[src/rtl/d_cache_mem_ctrl.sv]
// Data-cache line mover: write-back and refill bursts between a cache and word-wide memory.
// Optional build macro D_CACHE_WB_REFILL_EN chains a victim writeback directly into a refill.
module d_cache_mem_ctrl #(
    parameter int ADDR_WIDTH       = 17,
    parameter int LEN              = 32,
    parameter int LINE_WORDS       = 4,
    parameter int ENTRY_INDEX_SIZE = 3
) (
    input  logic                       clk,
    input  logic                       rst_n,
    input  logic                       req_valid,
    output logic                       req_ready,
    input  logic                       req_write,
    input  logic                       req_refill,
    input  logic [ADDR_WIDTH-1:0]      req_addr,
    input  logic [ADDR_WIDTH-1:0]      req_wb_addr,
    input  logic [LINE_WORDS*LEN-1:0]  req_wdata,
    output logic                       resp_valid,
    output logic [LINE_WORDS*LEN-1:0]  resp_rdata,
    output logic [1:0]                 d_cache_mem_vis_signal,
    output logic [ADDR_WIDTH-1:0]      d_cache_mem_vis_addr,
    output logic [ENTRY_INDEX_SIZE-1:0] length,
    output logic [LEN-1:0]             writen_data,
    input  logic [LEN-1:0]             mem_data,
    input  logic [1:0]                 mem_status
);

    // state | meaning
    // IDLE  | waiting for a request, req_ready high
    // WRITE | one MEM_WRITE beat per cycle, LINE_WORDS beats
    // READ  | one MEM_READ_BURST beat per cycle, LINE_WORDS beats
    // TAIL  | MEM_NOP while the last read word arrives
    // DONE  | resp_valid pulse, then back to IDLE

    localparam logic [1:0] MEM_NOP        = 2'b00;
    localparam logic [1:0] MEM_WRITE      = 2'b01;
    localparam logic [1:0] MEM_READ_BURST = 2'b10;

    localparam int BW  = $clog2(LINE_WORDS);
    localparam int OFF = BW + 2;
    localparam logic [BW-1:0]         LAST       = BW'(LINE_WORDS - 1);
    localparam logic [ADDR_WIDTH-1:0] ALIGN_MASK = ~(ADDR_WIDTH'((1 << OFF) - 1));

    typedef enum logic [2:0] {IDLE, WRITE, READ, TAIL, DONE} state_t;

    state_t                    state, state_nxt;
    logic [BW-1:0]             beat, beat_nxt;
    logic [ADDR_WIDTH-1:0]     wr_base, rd_base, beat_off;
    logic [LINE_WORDS*LEN-1:0] wline, stage, stage_nxt, rdata_q;
    logic                      do_refill;
    logic                      cap_en;
    logic [BW-1:0]             cap_idx;
    logic                      unused_ok;

    assign unused_ok  = ^{req_refill, req_wb_addr, mem_status};
    assign req_ready  = (state == IDLE);
    assign resp_valid = (state == DONE);
    assign resp_rdata = rdata_q;
    assign beat_off   = ADDR_WIDTH'({beat, 2'b00});

    always_comb begin
        state_nxt = state;
        beat_nxt  = beat;
        case (state)
            IDLE: begin
                beat_nxt = '0;
                if (req_valid) state_nxt = req_write ? WRITE : READ;
            end
            WRITE: begin
                if (beat == LAST) begin
                    beat_nxt  = '0;
                    state_nxt = do_refill ? READ : DONE;
                end else begin
                    beat_nxt = beat + 1'b1;
                end
            end
            READ: begin
                if (beat == LAST) begin
                    beat_nxt  = '0;
                    state_nxt = TAIL;
                end else begin
                    beat_nxt = beat + 1'b1;
                end
            end
            TAIL:    state_nxt = DONE;
            DONE:    state_nxt = IDLE;
            default: state_nxt = IDLE;
        endcase
    end

    // Read word for beat k arrives one cycle after its address beat
    always_comb begin
        stage_nxt = stage;
        if (cap_en) stage_nxt[cap_idx*LEN +: LEN] = mem_data;
    end

    always_comb begin
        d_cache_mem_vis_signal = MEM_NOP;
        d_cache_mem_vis_addr   = '0;
        length                 = '0;
        writen_data            = '0;
        case (state)
            WRITE: begin
                d_cache_mem_vis_signal = MEM_WRITE;
                d_cache_mem_vis_addr   = wr_base + beat_off;
                length                 = ENTRY_INDEX_SIZE'(LINE_WORDS);
                writen_data            = wline[beat*LEN +: LEN];
            end
            READ: begin
                d_cache_mem_vis_signal = MEM_READ_BURST;
                d_cache_mem_vis_addr   = rd_base + beat_off;
            end
            default: ;
        endcase
    end

    always_ff @(posedge clk) begin
        if (!rst_n) begin
            state     <= IDLE;
            beat      <= '0;
            wr_base   <= '0;
            rd_base   <= '0;
            wline     <= '0;
            stage     <= '0;
            rdata_q   <= '0;
            do_refill <= 1'b0;
            cap_en    <= 1'b0;
            cap_idx   <= '0;
        end else begin
            state   <= state_nxt;
            beat    <= beat_nxt;
            stage   <= stage_nxt;
            cap_en  <= (state == READ);
            cap_idx <= beat;
            if (state == TAIL) rdata_q <= stage_nxt;
            if (state == IDLE && req_valid) begin
                wline   <= req_wdata;
                rd_base <= req_addr & ALIGN_MASK;
`ifdef D_CACHE_WB_REFILL_EN
                if (req_write && req_refill) begin
                    wr_base   <= req_wb_addr & ALIGN_MASK;
                    do_refill <= 1'b1;
                end else begin
                    wr_base   <= req_addr & ALIGN_MASK;
                    do_refill <= 1'b0;
                end
`else
                wr_base   <= req_addr & ALIGN_MASK;
                do_refill <= 1'b0;
`endif
            end
        end
    end

endmodule

[config.mk]
export PLATFORM = ihp-sg13g2
export DESIGN_NAME = d_cache_mem_ctrl
export DESIGN_NICKNAME = d
export VERILOG_FILES = /design/src/rtl/d_cache_mem_ctrl.sv
export SDC_FILE = /design/constraint.sdc
export NUM_CORES = 1
export LEC_CHECK = 0
export BUFFER_PORTS_ARGS = -buffer_cell sg13g2_buf_2
export CORE_UTILIZATION = 25
export DETAILED_ROUTE_END_ITERATION = 8
export PLACE_DENSITY_LB_ADDON = 0.1
export SYNTH_ARGS = -nofsm -noshare
export SYNTH_HDL_FRONTEND = slang
export SYNTH_SLANG_ARGS = --single-unit
[constraint.sdc]
create_clock -name clk -period 0.9 [get_ports clk]
set_input_delay 0.09 -clock clk [delete_from_list [all_inputs] [get_ports clk]]
set_output_delay 0.09 -clock clk [all_outputs]
set_load 0.01 [all_outputs]
==> results.cfg, run 1 <==
[outcome]
status = finished, violations left
violations = negative setup slack

[min_path]
min_to = wline[59]
min-delay-start = req_wdata[59]
hold_path_depth = 3
hp-class = in2reg

[critical_path]
crit_family = buffers and inverters
reg2reg_depth = 11
crit_arrival_ns = 1.20
critPathLaunchType = flip-flop
timing.rr.end = resp_rdata[80]
r2r_start = state[0]
cp_common_cell = buf_16
crit_chain = buf_16 -> buf_16 -> mux4_1 -> nor2b_2 -> buf_2
critical_path_class = reg2out
cp.required_ns = 0.81
crit_slowest_cell = dfrbpq_2
end_kind = output port
path_buf_inv = 3
cp_max_fo = 7
max_stage_delay_ns = 0.23
r2r_slack_ns = -0.34

[power]
p_total_w = 0.0486
pwr_density_cell_nw_per_um2 = 819
vdd_drop_max_v = 0.0109
power.leakage_nw = 5980

[sta]
fin_crit_sh = 1.43
slew_headroom = 0.902
period_needed_ns = 1.29
fmax_mhz = 778
skew_ns = 0.00576
tightest_slew_ns = 0.246
slew_violations = 0
setup_viol = 449
rsz0062_at_grt = yes
setup_slack_ns = -0.385
hold_slack_ns = 0.0445
hold_viol = 0
tns_ns = -89.53
drv_fanout = 0

[synth]
synth_cell_types = 32
yosys_warnings = 1
yosysSeqAreaShare = 0.540
synthCells = 1947
synth_seq_cells = 405
synth_ff_type = dfrbpq_1
syn_avg_cell_area_um2 = 18.9
synthesis.area_um2 = 36700

[floorplanning]
nWellTaps = 0
dieArea_um2 = 175000
die_width_um = 418
fp.dieH_um = 418
rows = 101
pin_count = 385
initial_utilization = 0.251
core_um2 = 146000

[clock_tree]
cts_num_sinks = 405
cts-root-buf = buf_16
cts_tree = done
clockBufferDepth = 3
cts_buffers = 60
clk_pin_slew_worst_paths_ns = 0.03
clock_latency_ns = 0.30
htreeDepth = 3

[routing]
post_drt_wl_per_cell_um = 31.4
avgViaCountPerCell = 5.50
drcViolationCount = 0
dr_wl_metal4_um = 919
drtIter0Drc = 738
wl_metal2_um = 53600
dr.pass1.iters = 4
dr_wl_metal3_um = 49500
routed_wl_um = 104000
detail-route-antenna-nets = 0
vias = 18201
top_layer = Metal5

[run]
max_cap_viol_count = 0

[finish]
diodes = 0
syn_to_final_growth_pct = 61.8
regArea_um2 = 19900
n_fill_cell = 8839
nNetsFinal = 3509
fin_area_um2 = 59400
multi_input_area_um2 = 14000
drive_above_1_share = 0.332

[placed_design]
dpl.hpwl_um = 81500
placed_area_um2 = 46800
dp_worst_setup_slack_ns = -0.287
port_buffers = 356
gp_congestion = 0.553

[grt]
track_usage = 0.0755
grt_pass1_wl_um = 153000
grt-ovfl-total = 0
antenna_found_initial = 0
first_global_vias = 19918
grt_start_max_net_pins = 9
-- cells by family (layout without fill, tap and decap cells) --
family                 Yosys count  count (layout)  share of synthesized area
other                            2             409                   0.000395
flip-flops                     405             405                      0.540
multiplexers                    33              33                     0.0337
XOR/XNOR                         1               1                   0.000395
AND/OR/NAND/NOR                599             599                      0.144
AO/OA/AOI/OAI                  607             607                      0.183
buffers and inverters          300            1258                     0.0984
-- flip-flops by register name, summed over array words and instances (netlist names) --
register,count
resp_rdata,128
stage,128
wline,128
wr_base,13
state,3
beat,2
cap_idx,2
cap_en,1
-- metrics by stage --
step / utilization / instances
final: 0.407 / 3312
after global placement: 0.321 / 3005
after detailed placement: 0.321 / 3006
after floorplan: - / 2354
after CTS: 0.390 / 3282
after global routing: 0.407 / 3312
-- cell usage after synthesis (all sizes together) (3+ instances only) --
| cell | count | area share |
|---|---|---|
| a21oi | 209 | 0.061 |
| a221oi | 128 | 0.051 |
| a22oi | 96 | 0.028 |
| and2 | 52 | 0.013 |
| buf | 261 | 0.092 |
| dfrbpq | 405 | 0.54 |
| inv | 39 | 0.0062 |
| mux4 | 32 | 0.033 |
| nand2 | 35 | 0.0069 |
| nand3 | 142 | 0.035 |
| nand3b | 3 | 0.0010 |
| nor2 | 99 | 0.020 |
| nor2b | 162 | 0.042 |
| nor3 | 100 | 0.025 |
| o21ai | 174 | 0.043 |
-- worst min-delay path: cells and delay by family --
family	cells	cell delay, ns
AND/OR/NAND/NOR	1	0.07
AO/OA/AOI/OAI	1	0.08
buffers and inverters	1	0.06
-- report_power, final --
part	internal (W)	switching (W)
logic	0.00412	0.00259
registers	0.0253	0.000255
clock network	0.0106	0.00584
-- area by class of cell --
cell class              instances  area share
clock buffers                  66      0.0500
flip-flops and latches        405       0.334
multi-input cells            1240       0.235
repair buffers               1153       0.327
tie cells                     409      0.0500
inverters                      39     0.00452
-- worst max path at each step --
stage | start | to | cells after the start
after floorplan | state[1] | wline[107] | 9
after CTS | state[0] | writen_data[24] | 8
after global routing | state[0] | d_cache_mem_vis_addr[9] | 7
after global placement | cap_en | resp_rdata[40] | 6
after detailed placement | state[2] | wline[54] | 8
final | beat[0] | writen_data[27] | 5
-- placed cells by master, fill, tap and decap left out, drive strengths merged --
| cell type | synthesis | final |
|---|---|---|
| nor3 | 100 | 100 |
| nand2b | 1 | 1 |
| a221oi | 128 | 128 |
| mux2 | 1 | 1 |
| nor2b | 162 | 162 |
| nand3 | 142 | 142 |
| nand3b | 3 | 3 |
| tiehi | 1 | 405 |
| dlygate4sd3 | 0 | 138 |
| nand2 | 35 | 35 |
| a22oi | 96 | 96 |
| and2 | 52 | 52 |
| xor2 | 1 | 1 |
| and3 | 1 | 1 |
| dfrbpq | 405 | 405 |
| o21ai | 174 | 174 |
| or3 | 2 | 2 |
| nand4 | 1 | 1 |
| mux4 | 32 | 32 |
| a21oi | 209 | 209 |
| nor2 | 99 | 99 |
| or2 | 1 | 1 |
| tielo | 1 | 4 |
| inv | 39 | 39 |
| buf | 261 | 1081 |
-- metal layers --
layer | GRT usage | vias to the layer above
Metal1 | - | 9726
Metal2 | 0.174 | 8298
Metal3 | 0.131 | 175
Metal4 | 0.000261 | 2
Metal5 | 0 | -
-- what timing repair did --
item | CTS | global route
hold endpoints to repair | 137 | 1
endpoints found under the setup margin | 447 | 451
setup buffers | 78 | 55
hold buffers | 137 | 1
pin swaps | 266 | 221
resized for setup | 371 | 286
(Power assumes the default switching activity.)
==> run 2: changes to the inputs <==
- CORE_UTILIZATION: 25 -> 39
- HOLD_SLACK_MARGIN: default -> 0.1
==> results.cfg, run 2 (synthesis results as in run 1) <==
[outcome]
status = finished, violations left
violations = negative setup slack

[min_path]
hp-class = in2reg

[floorplanning]
dieArea_um2 = 117000
nWellTaps = 0
die_width_um = 342
pin_count = 385
rows = 80
fp.dieH_um = 342
core_um2 = 92600
initial_utilization = 0.397

[power]
pwr_density_cell_nw_per_um2 = 852
power.leakage_nw = 2820
vdd_drop_max_v = 0.0270

[sta]
drv_fanout = 0
setup_slack_ns = -0.400
period_needed_ns = 1.30
tightest_slew_ns = 0.299
fmax_mhz = 769
skew_ns = 0.00967
rsz0062_at_grt = yes
hold_slack_ns = 0.148
slew_violations = 0
slew_headroom = 0.881
fin_crit_sh = 1.44
setup_viol = 426
hold_viol = 0

[critical_path]
crit_chain = buf_8 -> xor2_1 -> and2_2 -> buf_8 -> buf_16 -> and2_1 -> buf_2
timing.rr.end = wline[27]
end_kind = output port
cp.required_ns = 0.81
cp_max_fo = 4
r2r_slack_ns = -0.32
cp_common_cell = buf_8
r2r_start = state[2]
cp-endpoint = d_cache_mem_vis_addr[12]
critical_path_class = reg2out
reg2reg_depth = 10
crit_slowest_cell = dfrbpq_2
max_stage_delay_ns = 0.19
crit_arrival_ns = 1.21
critPathLaunchType = flip-flop
crit_start = state[0]

[finish]
nNetsFinal = 3440
final_cell_mix = buf_2, tiehi, dfrbpq_1
drive_above_1_share = 0.293
diodes = 0
final_common_cell = buf_2
syn_to_final_growth_pct = 52.2
fin_area_um2 = 55900

[placed_design]
placed_area_um2 = 45700
port_buffers = 356
gp_congestion = 0.557
dpl.hpwl_um = 74100

[grt]
grt_start_max_net_pins = 9
track_usage = 0.104
grt_pass1_wl_um = 142000
grt-ovfl-total = 0
antenna_found_initial = 0
first_global_vias = 19261

[run]
max_cap_viol_count = 0

[clock_tree]
clockBufferDepth = 3
cts_num_sinks = 405
clock_latency_ns = 0.30
cts_buffers = 60
clk_pin_slew_worst_paths_ns = 0.02
cts_tree = done
htreeDepth = 3
cts-root-buf = buf_16

[routing]
routed_wl_um = 95600
avgViaCountPerCell = 5.70
detail-route-antenna-nets = 0
drtIter0Drc = 1016
drcViolationCount = 0
vias = 18480
dr.pass1.iters = 5
post_drt_wl_per_cell_um = 29.5
-- run 2: cell types whose count changed in the layout (fill, tap and decap cells not counted), sizes merged --
cell / previous run / this run
buf: 1081 / 991
dlygate4sd3: 138 / 159
-- run 2: stage by stage --
| stage | total power, W | util | setup slack, ns | cells | TNS [ns] |
|---|---|---|---|---|---|
| CTS | 0.0474 | 0.593 | -0.428 | 3232 | -105.24 |
| floorplan | 0.0281 | - | -0.123 | 2354 | -10.07 |
| global placement | 0.0295 | 0.494 | -0.207 | 2958 | -50.34 |
| finish | 0.0476 | 0.603 | -0.400 | 3243 | -87.47 |
| global route | 0.0489 | 0.603 | -0.488 | 3243 | -123.85 |
| detailed placement | 0.0296 | 0.494 | -0.541 | 2961 | -65.10 |
-- run 2: area by class of cell --
cell class / count / area, um^2
fillers: 4643 / 36700
multi-input cells: 1240 / 13700
flip-flops and latches: 405 / 19900
clock buffers: 66 / 2970
inverters: 39 / 265
tie cells: 409 / 2970
repair buffers: 1084 / 16200
-- run 2: critical path: cells and delay by family, from the launching register on --
family                 cells  cell delay [ns]
flip-flops                 1             0.19
buffers and inverters      4             0.35
AND/OR/NAND/NOR            2             0.27
XOR/XNOR                   1             0.13
-- run 2: how the worst min path moves through the flow --
stage / start / end / slack [ns] / cells past startpoint
after floorplan: req_wdata[0] / wline[0] / 0.20 / 2
after global placement: req_wdata[1] / wline[1] / 0.27 / 3
after detailed placement: req_wdata[33] / wline[33] / 0.27 / 3
after CTS: mem_data[26] / stage[90] / 0.10 / 4
after global routing: mem_data[20] / stage[52] / 0.12 / 4
final: rst_n / wline[31] / 0.15 / 4
-- run 2: routing by layer --
| metal | wire length, um | vias up | global-route usage | part of all wire |
|---|---|---|---|---|
| Metal1 | - | 9580 | - | - |
| Metal2 | 52100 | 8486 | 0.263 | 0.55 |
| Metal3 | 40100 | 412 | 0.158 | 0.42 |
| Metal4 | 3330 | 2 | 0.00372 | 0.035 |
| Metal5 | 1 | - | 0 | 0.000010 |
-- run 2: timing repair --
action	in CTS	in global routing
setup endpoints to repair	441	454
pin swaps	207	123
resized for setup	314	111
setup buffers	50	20
hold endpoints to repair	167	2
hold buffers	158	2
-- run 2: report_power, final --
group | switching (W) | internal [W]
logic | 0.00245 | 0.00361
registers | 0.000253 | 0.0253
clock network | 0.00547 | 0.0106
total | 0.00817 | 0.0394
==> run 3: changes to the inputs <==
- REMOVE_ABC_BUFFERS: default -> 1
==> results.cfg, run 3 (synthesis results as in run 1) <==
[outcome]
status = finished, violations left
violations = negative setup slack

[critical_path]
timing.rr.end = resp_rdata[113]
crit_arrival_ns = 1.17
cp.required_ns = 0.81
r2r_start = state[1]
cp_max_fo = 4
critPathLaunchType = flip-flop
end_kind = output port
critical_path_class = reg2out
cp-endpoint = d_cache_mem_vis_addr[14]
reg2reg_depth = 8
crit_start = state[0]
r2r_slack_ns = -0.28

[sta]
period_needed_ns = 1.26
rsz0062_at_grt = yes
fmax_mhz = 792
fin_crit_sh = 1.40
hold_viol = 0
slew_headroom = 0.893
setup_slack_ns = -0.363
drv_fanout = 0
skew_ns = 0.00721
tightest_slew_ns = 0.269
setup_viol = 433
slew_violations = 0

[placed_design]
dp_worst_setup_slack_ns = -0.239
port_buffers = 356
dp.cells = 2975
dpl.hpwl_um = 68000
gp_congestion = 0.559

[floorplanning]
initial_utilization = 0.397
core_um2 = 92600
rows = 80
die_width_um = 342
fp.dieH_um = 342
pin_count = 385
nWellTaps = 0
dieArea_um2 = 117000

[grt]
first_global_vias = 19693
antenna_found_initial = 0
track_usage = 0.0998
grt_pass1_wl_um = 139000
grt-ovfl-total = 0
grt_start_max_net_pins = 9

[routing]
dr.pass1.iters = 5
wl_metal2_um = 50700
dr_wl_metal3_um = 40800
drtIter0Drc = 999
routed_wl_um = 93800
drcViolationCount = 0
avgViaCountPerCell = 5.63
vias = 18700
post_drt_wl_per_cell_um = 28.3
detail-route-antenna-nets = 0
dr_wl_metal4_um = 2300

[clock_tree]
clock_latency_ns = 0.29
cts_num_sinks = 405
cts_tree = done
cts_buffers = 60
clk_pin_slew_worst_paths_ns = 0.03
clockBufferDepth = 3
cts-root-buf = buf_16
htreeDepth = 3

[run]
max_cap_viol_count = 0

[finish]
drive_above_1_share = 0.331
instances_no_fill = 3319
final_cell_mix = buf_2, tiehi, dfrbpq_1
final_common_cell = buf_2
nNetsFinal = 3516
diodes = 0
syn_to_final_growth_pct = 64.3

[power]
p_total_w = 0.0482
pwr-share-seq = 0.529
vdd_drop_max_v = 0.0140
p_comb_frac = 0.139
p_int_w = 0.0400
swShare = 0.171
clockPowerShare = 0.332
p_sw_w = 0.00826
pwr_density_cell_nw_per_um2 = 799
power.leakage_nw = 2690

[min_path]
hp-class = in2reg
-- run 3: cell count changes in the layout (fill, tap and decap cells not counted), moves of 13 or more --
cell           previous run  this run
a21oi_2                  71        99
buf_4                    50        19
buf_1                   219       203
and2_2                    9        28
buf_8                   136       151
nor2b_2                  51        66
nor2b_1                 111        96
and2_1                   43        24
buf_16                  157       249
a21oi_1                 138       110
dlygate4sd3_1           159       172
-- run 3: how the worst min path moves through the flow --
stage                              from  depth (start not counted)        endpoint  slack (ns)
after detailed placement  req_wdata[25]                          3       wline[25]        0.27
after global placement    req_wdata[56]                          3       wline[56]        0.27
final                      mem_data[12]                          4  resp_rdata[12]        0.15
after global routing       mem_data[12]                          4  resp_rdata[12]        0.11
after floorplan                   rst_n                          1      cap_idx[1]        0.19
after CTS                  mem_data[12]                          4  resp_rdata[12]        0.10
-- run 3: metrics by stage --
stage | utilization | setup TNS (ns) | hold WS, ns | instance area [um^2]
after floorplan | - | -1150.07 | 0.190 | 36300
after global placement | 0.497 | -38.42 | 0.269 | 46000
after detailed placement | 0.497 | -50.94 | 0.269 | 46000
after CTS | 0.625 | -70.83 | 0.103 | 57900
after global routing | 0.652 | -104.26 | 0.106 | 60400
final | 0.652 | -68.00 | 0.153 | 60400
-- run 3: critical path, stage by stage (launching register included) --
cell,delay [ns]
dfrbpq_2,0.20
buf_8,0.08
xor2_1,0.13
and2_2,0.19
buf_8,0.10
and2_1,0.09
buf_2,0.09
-- run 3: metal layers --
layer,up-vias,part of all wire,global-route usage
Metal1,9752,-,-
Metal2,8586,0.54,0.245
Metal3,356,0.43,0.161
Metal4,6,0.024,0.00101
Metal5,-,0.00044,0
-- run 3: timing repair --
item                                    CTS  global route
hold buffers                            172             0
endpoints found under the hold margin   231             0
gates resized for setup                 521           267
setup buffers                            77            58
endpoints found under the setup margin  449           452
pin swaps                               364           268
-- run 3: final cells by class --
type | count | area, um^2
multi-input combinational | 1240 | 13900
inverter | 39 | 263
timing repair buffer | 1160 | 20400
sequential | 405 | 19900
fill | 4231 | 32300
clock buffer | 66 | 2970
tie | 409 | 2970
-- run 3: power groups by stage --
stage / Clock [W] / Combinational, W / Sequential [W]
after floorplan: 0 / 0.00197 / 0.0257
after global placement: 0 / 0.00378 / 0.0257
after detailed placement: 0 / 0.00381 / 0.0257
after CTS: 0.0162 / 0.00614 / 0.0255
after global routing: 0.0169 / 0.00711 / 0.0256
final: 0.0160 / 0.00669 / 0.0255
